### config.mk
export PLATFORM = ihp-sg13g2
export DESIGN_NAME = load_store_unit
export DESIGN_NICKNAME = d
export VERILOG_FILES = /design/src/rtl/load_store_unit.sv
export SDC_FILE = /design/constraint.sdc
export NUM_CORES = 1
export LEC_CHECK = 0
export ABC_AREA = 1
export BUFFER_PORTS_ARGS = -buffer_cell sg13g2_buf_4
export CORE_UTILIZATION = 52
export DETAILED_ROUTE_END_ITERATION = 8
export HOLD_SLACK_MARGIN = 0.1
export MAX_ROUTING_LAYER = Metal4
export PLACE_DENSITY = 0.85
export SYNTH_ARGS = -nofsm -noshare
export SYNTH_HDL_FRONTEND = slang
export SYNTH_SLANG_ARGS = --single-unit
### constraint.sdc
create_clock -name clk_i -period 1.5 [get_ports clk_i]
set_input_delay 0.375 -clock clk_i [delete_from_list [all_inputs] [get_ports clk_i]]
set_output_delay 0.375 -clock clk_i [all_outputs]
set_load 0.01 [all_outputs]
### src/rtl/load_store_unit.sv
// load_store_unit: multi-cycle load/store stage downstream of the ALU.
//
// Accepts one load or store per start strobe and runs a single handshaked
// data-memory transaction. Stores get lane-replicated data and byte strobes;
// loads get lane selection plus sign/zero extension. Completion is a one-cycle
// done pulse carrying either the writeback value or an error cause.
//
// Optional feature macro: LSU_TIMEOUT_EN. When defined, a transaction that
// waits TIMEOUT_CYCLES cycles in REQ without mem_ready_i is abandoned and
// completes with cause 3. When undefined, REQ waits indefinitely.
//
// Ports:
//   clk_i, rst_ni          clock, asynchronous active-low reset
//   start_i                request strobe (sampled in IDLE only)
//   is_load_i, is_store_i  operation type (exactly one must be set)
//   funct3_i               width/sign: 0=B 1=H 2=W 4=BU 5=HU
//   address_i              effective address
//   store_data_i           rs2 value
//   busy_o                 transaction in flight (through the done cycle)
//   done_o                 one-cycle completion pulse
//   load_result_o          extended load data, held until the next good load
//   err_cause_o            0=none 1=misaligned 2=illegal width 3=bus timeout
//   mem_req_o .. mem_wstrb_o  memory request side
//   mem_ready_i, mem_rdata_i  memory response side

module load_store_unit #(
  parameter int unsigned TIMEOUT_CYCLES = 255
) (
  input  logic        clk_i,
  input  logic        rst_ni,
  input  logic        start_i,
  input  logic        is_load_i,
  input  logic        is_store_i,
  input  logic [2:0]  funct3_i,
  input  logic [31:0] address_i,
  input  logic [31:0] store_data_i,
  output logic        busy_o,
  output logic        done_o,
  output logic [31:0] load_result_o,
  output logic [1:0]  err_cause_o,
  output logic        mem_req_o,
  output logic        mem_we_o,
  output logic [31:0] mem_addr_o,
  output logic [31:0] mem_wdata_o,
  output logic [3:0]  mem_wstrb_o,
  input  logic        mem_ready_i,
  input  logic [31:0] mem_rdata_i
);

  localparam logic [1:0] StIdle = 2'd0;
  localparam logic [1:0] StReq  = 2'd1;
  localparam logic [1:0] StResp = 2'd2;

  localparam logic [1:0] ErrNone     = 2'd0;
  localparam logic [1:0] ErrMisalign = 2'd1;
  localparam logic [1:0] ErrWidth    = 2'd2;
  localparam logic [1:0] ErrTimeout  = 2'd3;

  logic [1:0]  state_q, state_d;
  logic [1:0]  err_q, err_d;
  logic [31:0] load_result_q, load_result_d;
  logic        we_q, we_d;
  logic [31:0] addr_q, addr_d;
  logic [31:0] wdata_q, wdata_d;
  logic [3:0]  wstrb_q, wstrb_d;
  logic [2:0]  funct3_q, funct3_d;
  logic [1:0]  off_q, off_d;

  logic        accept;
  logic        illegal;
  logic        misaligned;
  logic        tmo_expire;
  logic [7:0]  lane_byte;
  logic [15:0] lane_half;
  logic [31:0] load_ext;

  // Exactly one of load/store must be requested; anything else is dropped.
  assign accept = (state_q == StIdle) && start_i && (is_load_i ^ is_store_i);

  always_comb begin
    illegal = 1'b0;
    if (is_load_i) begin
      illegal = (funct3_i == 3'd3) || (funct3_i == 3'd6) || (funct3_i == 3'd7);
    end else begin
      illegal = (funct3_i >= 3'd3);
    end
  end

  always_comb begin
    misaligned = 1'b0;
    unique case (funct3_i[1:0])
      2'd1:    misaligned = address_i[0];
      2'd2:    misaligned = (address_i[1:0] != 2'b00);
      default: misaligned = 1'b0;
    endcase
  end

`ifdef LSU_TIMEOUT_EN
  // Counter sits at zero outside REQ, so it is clear on every entry to REQ.
  localparam logic [15:0] TmoLast =
      (TIMEOUT_CYCLES > 1) ? 16'(TIMEOUT_CYCLES - 1) : 16'd0;

  logic [15:0] tmo_cnt_q, tmo_cnt_d;

  assign tmo_cnt_d  = (state_q == StReq) ? (tmo_cnt_q + 16'd1) : 16'd0;
  assign tmo_expire = (state_q == StReq) && (tmo_cnt_q >= TmoLast);

  always_ff @(posedge clk_i or negedge rst_ni) begin
    if (!rst_ni) begin
      tmo_cnt_q <= 16'd0;
    end else begin
      tmo_cnt_q <= tmo_cnt_d;
    end
  end
`else
  logic unused_timeout_cfg;
  assign unused_timeout_cfg = ^TIMEOUT_CYCLES;
  assign tmo_expire         = 1'b0;
`endif

  // Load lane select and extension, using the latched offset and width.
  always_comb begin
    lane_byte = 8'h00;
    unique case (off_q)
      2'd0: lane_byte = mem_rdata_i[7:0];
      2'd1: lane_byte = mem_rdata_i[15:8];
      2'd2: lane_byte = mem_rdata_i[23:16];
      2'd3: lane_byte = mem_rdata_i[31:24];
      default: lane_byte = 8'h00;
    endcase
    lane_half = off_q[1] ? mem_rdata_i[31:16] : mem_rdata_i[15:0];
    case (funct3_q)
      3'd0:    load_ext = {{24{lane_byte[7]}}, lane_byte};
      3'd1:    load_ext = {{16{lane_half[15]}}, lane_half};
      3'd4:    load_ext = {24'h000000, lane_byte};
      3'd5:    load_ext = {16'h0000, lane_half};
      default: load_ext = mem_rdata_i;
    endcase
  end

  always_comb begin
    state_d       = state_q;
    err_d         = err_q;
    load_result_d = load_result_q;
    we_d          = we_q;
    addr_d        = addr_q;
    wdata_d       = wdata_q;
    wstrb_d       = wstrb_q;
    funct3_d      = funct3_q;
    off_d         = off_q;

    unique case (state_q)
      StIdle: begin
        if (accept) begin
          if (illegal) begin
            err_d   = ErrWidth;
            state_d = StResp;
          end else if (misaligned) begin
            err_d   = ErrMisalign;
            state_d = StResp;
          end else begin
            err_d    = ErrNone;
            state_d  = StReq;
            we_d     = is_store_i;
            addr_d   = {address_i[31:2], 2'b00};
            funct3_d = funct3_i;
            off_d    = address_i[1:0];
            if (is_store_i) begin
              unique case (funct3_i[1:0])
                2'd0: begin
                  wdata_d = {4{store_data_i[7:0]}};
                  wstrb_d = 4'b0001 << address_i[1:0];
                end
                2'd1: begin
                  wdata_d = {2{store_data_i[15:0]}};
                  wstrb_d = 4'b0011 << address_i[1:0];
                end
                default: begin
                  wdata_d = store_data_i;
                  wstrb_d = 4'b1111;
                end
              endcase
            end else begin
              wdata_d = 32'h0;
              wstrb_d = 4'b0000;
            end
          end
        end
      end
      StReq: begin
        // A ready arriving in the expiry cycle still completes normally.
        if (mem_ready_i) begin
          state_d = StResp;
          if (!we_q) begin
            load_result_d = load_ext;
          end
        end else if (tmo_expire) begin
          state_d = StResp;
          err_d   = ErrTimeout;
        end
      end
      StResp: begin
        state_d = StIdle;
      end
      default: begin
        state_d = StIdle;
      end
    endcase
  end

  always_ff @(posedge clk_i or negedge rst_ni) begin
    if (!rst_ni) begin
      state_q       <= StIdle;
      err_q         <= ErrNone;
      load_result_q <= 32'h0;
      we_q          <= 1'b0;
      addr_q        <= 32'h0;
      wdata_q       <= 32'h0;
      wstrb_q       <= 4'b0000;
      funct3_q      <= 3'd0;
      off_q         <= 2'd0;
    end else begin
      state_q       <= state_d;
      err_q         <= err_d;
      load_result_q <= load_result_d;
      we_q          <= we_d;
      addr_q        <= addr_d;
      wdata_q       <= wdata_d;
      wstrb_q       <= wstrb_d;
      funct3_q      <= funct3_d;
      off_q         <= off_d;
    end
  end

  // mem_req_o decodes straight from state so reset drops it without a clock.
  assign busy_o        = (state_q != StIdle);
  assign done_o        = (state_q == StResp);
  assign mem_req_o     = (state_q == StReq);
  assign err_cause_o   = err_q;
  assign load_result_o = load_result_q;
  assign mem_we_o      = we_q;
  assign mem_addr_o    = addr_q;
  assign mem_wdata_o   = wdata_q;
  assign mem_wstrb_o   = wstrb_q;

endmodule

**After elaboration in Yosys (flattened, before gate mapping)**

Cells that the tools add are included.

- Bits in registers: 108
- Input bits: 105
- Word-level logic and storage cells: 61

- $lt $le $gt $ge: 1
- Equality and inequality tests: 15
- Shift-type cells: 2
- Muxes and demuxes: 16
- Bitwise operators: 4
- Reductions and logical operators: 14

Operators with widths:

| operator | number |
|---|---|
| case mux 32 bit (4 select lines) | 1 |
| case mux 32 bit (2 select lines) | 1 |
| 2-to-1 mux 32 bit | 1 |
| case mux 8 bit (4 select lines) | 1 |
| 2-to-1 mux 16 bit | 1 |
| == test 3 bit (second input constant) | 4 |
| 2-to-1 mux 2 bit | 5 |
| == test 2 bit (second input constant) | 4 |
| case mux 4 bit (2 select lines) | 1 |
| == test 2 x 1 -> 1 bit (second input constant) | 3 |
| zero test 2 bit | 3 |
| 2-to-1 mux 4 bit | 1 |
| case mux 2 bit (2 select lines) | 1 |
| AND reduction 2 bit | 2 |
| AND reduction 4 bit | 1 |
| nonzero test 2 bit | 2 |
| left shift 1 x 2 -> 4 bit (first input constant) | 1 |
| left shift 2 x 2 -> 4 bit (first input constant) | 1 |
| == test 3 x 1 -> 1 bit (second input constant) | 1 |
| == test 3 x 2 -> 1 bit (second input constant) | 1 |
| >= comparator 3 x 2 -> 1 bit (second input constant) | 1 |
| zero test 3 bit | 1 |
| NOT 1 bit | 3 |
| AND reduction 3 bit | 1 |
| other kinds (7) | 10 |

**Logic depth before layout (Yosys ltp)**

Gate-level depths: netlist of the first run.

- Word-level depth: 7
- Mapped depth: 9

**Worst setup path after synthesis of the first run**

No wires, ideal clock.

- Kind: input to register
- Start: in is_load_i
- End: reg funct3_q[1]
- Arrival: 1.041 ns
- Path slack: 0.333 ns
- Cell stages on the path: 8
- Cells stage by stage: xnor2_1 -> nor3_2 -> nand2_1 -> nor2_2 -> buf_8 -> buf_16 -> buf_16 -> o21ai_1

- Longest elaborated chain between the ends: 3
- Elaborated cells between the ends (all ways): 5
- Those cells by class: mux (1); bitwise (2); reduce/logical (2)

RTL lines:

| what | RTL line | source |
|---|---|---|
| start: declaration | 32 | `input logic is_load_i,` |
| XOR 1 bit / 2-to-1 mux 1 bit (equally long branches) | 78, 82 |  |
| logical AND 1 bit / NOT 1 bit (equally long branches) | n/a |  |
| AND reduction 4 bit (no source line) (*) | n/a |  |
| end signal: assignment | 230 | `funct3_q <= funct3_d;` |
| end: declaration | 66 | `logic [2:0] funct3_q, funct3_d;` |

Mark *: on every way between the ends. The rest lies on a longest branch, timed or not.
A chain may end at the register's enable or synchronous reset.

**Worst setup path after layout of the first run**

- Start: reg state_q[0]
- End: reg wdata_q[0], in the netlist mem_wdata_o[0]

- Longest elaborated chain between the ends: 4

RTL lines:

| what | RTL line | source |
|---|---|---|
| start: declaration | 59 | `logic [1:0] state_q, state_d;` |
| start signal: assignment | 213 | `state_q <= StIdle;` |
| start signal: assignment | 223 | `state_q <= state_d;` |
| zero test 2 bit (*) | 78, 152 |  |
| logical AND 1 bit (2 in series) | 78 | `assign accept = (state_q == StIdle) && start_i && (is_load_i ^ is_store_i);` |
| AND reduction 4 bit (no source line) (*) | n/a |  |
| end signal: assignment | 228 | `wdata_q <= wdata_d;` |
| end: declaration | 64 | `logic [31:0] wdata_q, wdata_d;` |

Marked as above.

==> results.cfg, run 1 <==
[run_status]
status = complete, but fails checks
violations = fanout limit

[logic_synthesis]
synth_cell_types = 25
yosysMostFrequentCell = nand2_1
synth_area_leaders = dfrbpq_1, nand2_1, o21ai_1
yosysSeqAreaShare_pct = 49.3
yosys.area.top_type = dfrbpq_1
synth_area_um2 = 10700
syn-instance-count = 700
yosys_warnings = 1
syn_area_per_cell_um2 = 15.3
synth-seq-cells = 108
yosys_most_used_dff = dfrbpq_1
yosys.area.top_type_share_pct = 49.3
yosys-top-cells-count = nand2_1, inv_1, dfrbpq_1, o21ai_1, a21oi_1

[clock_network]
root_buffer = buf_8
cts_setup_buffers = 0
cts.sink_count = 108
clk_path_buf_depth = 2
ctsResizeCount = 0
clk_latency_ps = 290
cts-buffers-inserted = 17
cts_htree_levels = 4
postCtsHoldBufs = 0
cts_tree = built
clkSlewWorstSetupHoldPaths_ps = 30

[grt]
grt_pass1_vias = 5554
grtUsagemetal3_pct = 15.9
grt_pass1_wl_mm = 37.3
grt_use_metal2_pct = 26.0
busiest_layer = Metal2
use_metal4_pct = 0.511
antenna_found_initial = 0
grt-ovfl-total = 0
grt_max_degree = 17
grt_usage_pct = 14.3

[final_layout]
fill_cells = 870
final_area_um2 = 14500
nNetsFinal = 1080
num_antenna_cells = 0
layout-drive-gt1-share_pct = 30.8
area_delta_synth_final_pct = 35.2
final_cells = 977

[drt]
vias = 5375
drc = 0
drt-initial-drc-count = 390
dr.pass1.iters = 5
wire_per_inst_um = 25.2
ant_nets = 0
wl_mm = 24.7
vias_per_cell = 5.50

[placed_design]
globalplace.congestion = 0.719
placed_area_um2 = 13700
place_inst = 956
dp_hpwl_mm = 20.5
io_buffers = 208

[floorplan]
fp-row-count = 37
taps = 0
die-area_um2 = 31900
ios = 211
die_y_um = 179
core-area_um2 = 20000
initial_utilization_pct = 53.6
die_w_um = 179

[critical_path]
crit_path_start_kind = flip-flop
critical_path_class = reg -> reg
cp_max_fo = 8
critPathRequiredTime_ps = 1650
max_stage_delay_ps = 200
slowest_stage = dfrbpq_1
cp_data_arrival_time_ps = 1410
critical_path.cell_chain = inv_2 -> nand2_2 -> nor3_2 -> nand2_1 -> nor2_2 -> buf_8 -> buf_8 -> buf_1 -> nand2_1 -> o21ai_1
crit_path_end_kind = flip-flop

[timing]
whs_ps = 249
hold_viol_final = 0
slew_viol_final = 0
max_slew_margin_pct = 88.0
fmax_ghz = 0.793
fin_crit_ps = 1260
worst_slew_pin_slew_ps = 301
period_share_pct = 84.1
clock_skew_ps = 4.86
finalSetupTns_ps = 0
drv_fanout = 1
rsz0062_at_grt = no
finalSetupViolCount = 0

[power]
leakagePower_nw = 481
p_per_area_nw_per_um2 = 814
peakVddDrop_v = 0.0106

[flow_run]
drv_cap = 0

[worst_hold_path]
min_path_type = in -> reg
-- kinds of logic (layout without fill, tap and decap cells) --
logic type,Yosys count,after routing,synth area share (%)
simple gates,261,261,21.7
xor+xnor,1,1,0.135
flops,108,108,49.3
compound gates,169,169,14.8
buf+inv,160,436,13.9
other cells,1,2,0.0677
-- through the flow --
stage                     util, %  setup slack [ps]  total power, W
after floorplan                 -               333         0.00752
after global placement       68.6              87.6         0.00936
after detailed placement     68.6              16.9         0.00944
after CTS                    72.5               222          0.0119
after global routing         72.5               115          0.0123
final                        72.5               239          0.0118
-- report_power, final --
group	internal [W]	switching, W
sequential	0.00546	0.000454
combinational	0.00196	0.00151
clock	0.00160	0.000810
-- layer usage --
metal	share of wire, %	routed length, um
Metal5	0	0
Metal4	4.7	1150
Metal3	43	10600
Metal2	52	12900
-- critical path, delay by kind of cell (launching register included) --
kind                   cells  cell delay [ps]
and+or+nand+nor            5              480
buffers and inverters      4              390
DFF                        1              200
AOI/OAI and AO/OA          1               60
-- layout by cell type, fill, tap and decap left out --
cell type / count
inv_2: 4
xnor2_1: 1
tielo: 2
o21ai_1: 102
nand2_1: 135
a21oi_1: 47
dfrbpq_1: 108
buf_16: 16
inv_4: 1
nor2b_2: 20
buf_4: 208
nand2b_1: 29
inv_1: 116
buf_8: 10
nor3_2: 22
nor3_1: 4
buf_1: 71
nor2b_1: 5
or2_1: 1
a21o_1: 12
a22oi_1: 8
buf_2: 10
nand3_1: 11
nand2_2: 5
nor2_2: 5
nor2_1: 24
-- state kept, by name, summed over array words and instances, names as in the netlist --
signal,flops
mem_addr_o,30
funct3_q,3
mem_wdata_o,32
off_q,2
state_q,2
mem_we_o,1
load_result_o,32
err_cause_o,2
mem_wstrb_o,4
-- worst paths after layout --
| check | startpoint | to | slack (ps) | depth (start not counted) |
|---|---|---|---|---|
| worst max-delay path | state_q[0] | mem_wdata_o[0] | 240 | 10 |
| worst min-delay path | address_i[31] | mem_addr_o[31] | 250 | 3 |
| worst max register to register | state_q[0] | mem_wdata_o[0] | 240 | 10 |
| worst min register to register | mem_wdata_o[8] | mem_wdata_o[8] | 300 | 2 |
| max in group asynchronous | rst_ni | load_result_o[25] | 750 | 3 |
| min in group asynchronous | rst_ni | mem_wdata_o[21] | 290 | 1 |
-- final cells by class --
class	count	area (um2)	area share [%]
tie	2	14.5	0.100
timing repair buffer	298	3840	26.5
inverter	117	650	4.48
sequential	108	5290	36.5
clock inverter	4	21.8	0.150
multi-input combinational	431	3940	27.1
clock buffer	17	749	5.17
(Power assumes the default switching activity.)
==> run 2: changes to the inputs <==
ABC_AREA = 0   (was 1)
CORE_UTILIZATION = 51   (was 52)
clock period = 1.18 ns   (was 1.5 ns; I/O delays follow)
==> run 2 against run 1 <==
Compared with the run above: the run still ends with fanout limit unresolved; via count down 12%; critical path type unchanged; global-route usage up 0.70 points; non-clock buffer count up 5; count of clock-buffer cells in the layout unchanged; cell count down 19%; cell area down 1.4%; flip-flop and latch count unchanged; utilization up 3.0 points; wire length down 0.94%; maximum frequency up 12%.
==> results.cfg, run 2 <==
[clock_network]
clk_path_buf_depth = 2
clkSlewWorstSetupHoldPaths_ps = 30
cts_htree_levels = 4
root_buffer = buf_8
clk_latency_ps = 290
cts-buffers-inserted = 17
cts_setup_buffers = 0
postCtsHoldBufs = 0
cts_tree = built
cts.sink_count = 108

[critical_path]
crit_path_end_kind = flip-flop
crit_path_start_kind = flip-flop
reg2reg_from = off_q[1]
r2r_cells = 5
critical_path_class = reg -> reg
cp_max_fo = 8
ff2ff_setup_slack_ps = 60
r2r_end = load_result_o[20]
critPathRequiredTime_ps = 1340
cp_data_arrival_time_ps = 1280

[floorplan]
die_w_um = 175
ios = 211
initial_utilization_pct = 52.6
taps = 0
die_y_um = 175
die-area_um2 = 30600
core-area_um2 = 18900
fp-row-count = 36

[logic_synthesis]
yosys_warnings = 1
syn_area_per_cell_um2 = 19.5
yosysSeqAreaShare_pct = 53.1
synth-seq-cells = 108
yosys.area.top_type_share_pct = 53.1
yosys.area.top_type = dfrbpq_1
synth_cell_types = 30
synth_area_leaders = dfrbpq_1, mux2_1, nand2_1
syn-instance-count = 510
yosys_most_used_dff = dfrbpq_1
yosys-top-cells-count = dfrbpq_1, mux2_1, nand2_1, a21oi_1, nor2b_1
synth_area_um2 = 9970

[grt]
grt_usage_pct = 15.0
grt-ovfl-total = 0
grt_max_degree = 17
grt_pass1_wl_mm = 37.2
grt_pass1_vias = 4997
antenna_found_initial = 0

[run_status]
violations = fanout limit
status = complete, but fails checks

[timing]
fin_crit_ps = 1120
finalSetupTns_ps = 0
hold_viol_final = 0
period_share_pct = 95.3
clock_skew_ps = 8.94
rsz0062_at_grt = no
fmax_ghz = 0.889
final.setup.worst_slack_ps = 55.1
drv_fanout = 1
slew_viol_final = 0
finalSetupViolCount = 0
worst_slew_pin_slew_ps = 229
max_slew_margin_pct = 90.9

[worst_hold_path]
min_from = address_i[26]
hold_path_depth = 2
min_path_type = in -> reg
hold_path_end = mem_addr_o[26]

[drt]
ant_nets = 0
dr.pass1.iters = 5
vias = 4705
vias_per_cell = 5.94
wire_per_inst_um = 30.8
drc = 0
wl_mm = 24.4
drt-initial-drc-count = 295

[power]
p_comb_share_pct = 28.6
pwr-share-clk_pct = 20.8
p_seq_share_pct = 50.6
swShare_pct = 22.4
peakVddDrop_v = 0.0101
p_per_area_nw_per_um2 = 1020
leakagePower_nw = 435
power_switching_w = 0.00328
internal_power_w = 0.0114

[placed_design]
placed_area_um2 = 13500
io_buffers = 208
globalplace.congestion = 0.747
dp_hpwl_mm = 20.6
pre_cts_slack_ps = -118

[final_layout]
seq_area_um2 = 5290
area_delta_synth_final_pct = 43.4
layout-drive-gt1-share_pct = 34.6
num_antenna_cells = 0
final_area_um2 = 14300
nNetsFinal = 895
layout_commonest_cell = buf_4
multi_input_area_um2 = 4160
fill_cells = 750
final_cell_mix = buf_4, mux2_1, dfrbpq_1

[flow_run]
drv_cap = 0
-- run 2: worst max path at each step --
| stage | start | end | slack [ps] | cells after the start |
|---|---|---|---|---|
| final | off_q[1] | load_result_o[20] | 60 | 5 |
| after CTS | state_q[0] | busy_o | 70 | 4 |
| after global routing | state_q[1] | off_q[0] | 6 | 6 |
| after detailed placement | is_load_i | mem_wdata_o[29] | -120 | 7 |
| after floorplan | funct3_i[0] | mem_we_o | 20 | 6 |
| after global placement | is_load_i | mem_wdata_o[28] | -80 | 7 |
-- run 2: kinds of logic (layout without fill, tap and decap cells) --
| kind of cell | Yosys count | count (layout) | synth area share, % |
|---|---|---|---|
| compound gates | 95 | 95 | 10.4 |
| xor+xnor | 1 | 1 | 0.146 |
| buf+inv | 61 | 342 | 5.11 |
| flops | 108 | 108 | 53.1 |
| mux | 109 | 109 | 20.0 |
| other cells | 1 | 2 | 0.0728 |
| simple gates | 135 | 135 | 11.2 |
-- run 2: area by class of cell --
| type | instances | area share [%] |
|---|---|---|
| clock buffers | 17 | 5.24 |
| clock inverters | 4 | 0.152 |
| inverters | 18 | 0.685 |
| multi-input cells | 340 | 29.1 |
| flip-flops and latches | 108 | 37.0 |
| tie cells | 2 | 0.101 |
| repair buffers | 303 | 27.7 |
-- run 2: metrics by stage --
| stage | total power (W) | util (%) | hold slack (ps) | cells |
|---|---|---|---|---|
| global placement | 0.0115 | 71.3 | 293 | 769 |
| global route | 0.0152 | 75.5 | 164 | 792 |
| finish | 0.0146 | 75.5 | 192 | 792 |
| detailed placement | 0.0116 | 71.4 | 296 | 771 |
| CTS | 0.0147 | 75.5 | 172 | 792 |
| floorplan | 0.00915 | - | 299 | 511 |
-- run 2: layer usage --
metal / GRT usage, % / part of all wire, % / routed length, um / up-vias
Metal4: 0.0887 / 2.5 / 609 / 0
Metal5: - / 0 / 0 / -
Metal1: - / - / - / 2424
Metal2: 27.9 / 53 / 13000 / 2152
Metal3: 16.6 / 44 / 10800 / 129
-- run 2: power by group through the flow --
stage               Clock (W)  Combinational, W  Sequential (W)
floorplan                   0           0.00168         0.00747
global placement            0           0.00407         0.00741
detailed placement          0           0.00421         0.00744
CTS                   0.00310           0.00422         0.00742
global route          0.00322           0.00450         0.00753
finish                0.00304           0.00419         0.00741
-- run 2: worst max-delay path, stage by stage (launching register included) --
cell,delay [ps]
dfrbpq_2,240
mux4_1,270
nor2b_1,90
nor3_2,110
buf_2,170
a221oi_1,110
-- run 2: what timing repair did --
action | 4_1_cts | 5_1_grt
endpoints found under the hold margin | 0 | 0
endpoints found under the setup margin | 1 | 0
resized for setup | 1 | 0
==> run 3: changes to the inputs <==
PLACE_DENSITY = 0.82   (was 0.85)
==> run 3 against run 2 <==
Compared with the run above: the run still ends with fanout limit unresolved; flip-flop and latch count stayed put; via count decreased by 0.43%; cell area increased by 0.61%; utilization increased by 0.46 points; non-clock buffer count is 2 lower; first-iteration DRC count fell by 22%; die area unchanged; register-to-register slack about the same; clock power hardly changed; count of clock-buffer cells in the layout is the same; largest cell class unchanged; highest routed layer unchanged.
==> results.cfg, run 3 (synthesis results as in run 2) <==
[floorplan]
die-area_um2 = 30600
initial_utilization_pct = 52.6
taps = 0
die_w_um = 175
core-area_um2 = 18900
ios = 211
fp-row-count = 36
die_y_um = 175

[worst_hold_path]
min_from = address_i[25]
hold_path_end = mem_addr_o[25]
hold_path_depth = 2
min_path_type = in -> reg

[critical_path]
critPathRequiredTime_ps = 880
slowest_stage = dfrbpq_1
ff2ff_setup_slack_ps = 50
reg2reg_from = state_q[0]
crit_path_end_kind = output port
max_stage_delay_ps = 180
cp_data_arrival_time_ps = 840
critical_path.cell_chain = buf_1 -> nor2b_1 -> buf_4
crit_start = state_q[0]
r2r_end = load_result_o[25]
r2r_cells = 7
critical_path_class = reg -> out
crit_path_start_kind = flip-flop
cp_max_fo = 3

[final_layout]
layout-drive-gt1-share_pct = 34.9
final_cell_mix = buf_4, mux2_1, dfrbpq_1
layout_commonest_cell = buf_4
final_area_um2 = 14400
area_delta_synth_final_pct = 44.3
nNetsFinal = 893
num_antenna_cells = 0
final_cells = 790

[placed_design]
io_buffers = 208
globalplace.congestion = 0.730
place_inst = 766
dp_hpwl_mm = 20.2
placed_area_um2 = 13500

[power]
leakagePower_nw = 440
peakVddDrop_v = 0.0184
p_per_area_nw_per_um2 = 1020

[clock_network]
clkSlewWorstSetupHoldPaths_ps = 30
cts-buffers-inserted = 17
clk_path_buf_depth = 2
root_buffer = buf_8
clk_latency_ps = 290
cts_htree_levels = 4
postCtsHoldBufs = 0
cts.sink_count = 108
cts_tree = built

[grt]
grt_usage_pct = 14.9
grt_pass1_wl_mm = 37.0
grt_max_degree = 17
grt-ovfl-total = 0
grt_pass1_vias = 5074
antenna_found_initial = 0

[timing]
drv_fanout = 1
rsz0062_at_grt = yes
clock_skew_ps = 4.30
fin_crit_ps = 1130
finalSetupViolCount = 0
max_slew_margin_pct = 90.7
worst_slew_pin_slew_ps = 233
period_share_pct = 95.8
hold_viol_final = 0
slew_viol_final = 0
fmax_ghz = 0.885

[drt]
ant_nets = 0
dr.pass1.iters = 4
wl_mm = 24.3
vias_per_cell = 5.93
drt-initial-drc-count = 231
drc = 0
vias = 4685
wire_per_inst_um = 30.7

[run_status]
status = complete, but fails checks
violations = fanout limit

[flow_run]
drv_cap = 0
## run 3: changes by cell type in the layout (fill, tap and decap cells not counted)
cell / before / now
buf_2: 29 / 20
nor2_1: 21 / 19
nor2_2: 2 / 4
buf_8: 12 / 17
buf_1: 52 / 50
buf_4: 211 / 215
## run 3: cell type report
class	count	area [um2]
Clock buffer	17	749
Clock inverter	4	21.8
Fill cell	721	4550
Inverter	18	98.0
Multi-Input combinational cell	340	4170
Sequential cell	108	5290
Tie cell	2	14.5
Timing Repair Buffer	301	4040
## run 3: routing by layer
metal | wire [um] | global-route usage, % | up-vias | share of wire [%]
Metal1 | - | - | 2435 | -
Metal2 | 12700 | 27.2 | 2125 | 52
Metal3 | 10800 | 16.7 | 125 | 44
Metal5 | 0 | - | - | 0
Metal4 | 735 | 0.118 | 0 | 3.0
## run 3: worst max path at each step
stage                             end  slack (ps)  cells after the start
finish                      mem_req_o          50                      3
global route        load_result_o[11]         -30                      6
CTS                 load_result_o[16]           5                      5
detailed placement     mem_addr_o[13]        -160                      7
global placement       mem_addr_o[14]        -150                      7
floorplan                    mem_we_o          20                      6
## run 3: where the power goes
part	total [W]	internal, W	switching, W
clock network	0.00307	0.00204	0.00103
logic	0.00423	0.00257	0.00166
registers	0.00741	0.00681	0.000601
## run 3: what timing repair did
| action | in CTS | in global routing |
|---|---|---|
| endpoints found under the hold margin | 0 | 0 |
| resized for setup | 0 | 9 |
| setup buffers | 0 | 3 |
| endpoints found under the setup margin | 0 | 81 |
## run 3: worst max-delay path: cells and delay by family, from the launching register on
family | cells | cell delay [ps]
simple gates | 1 | 140
flops | 1 | 180
buf+inv | 2 | 220
## run 3: metrics by stage
step	util (%)	setup WS (ps)	setup TNS [ps]	hold slack, ps	power [W]
floorplan	-	18.3	0	299	0.00915
global placement	71.4	-146	-7140	295	0.0115
detailed placement	71.4	-158	-8380	299	0.0117
CTS	75.5	4.63	0	172	0.0148
global route	76.0	-29.1	-276	165	0.0153
finish	76.0	49.7	0	192	0.0147
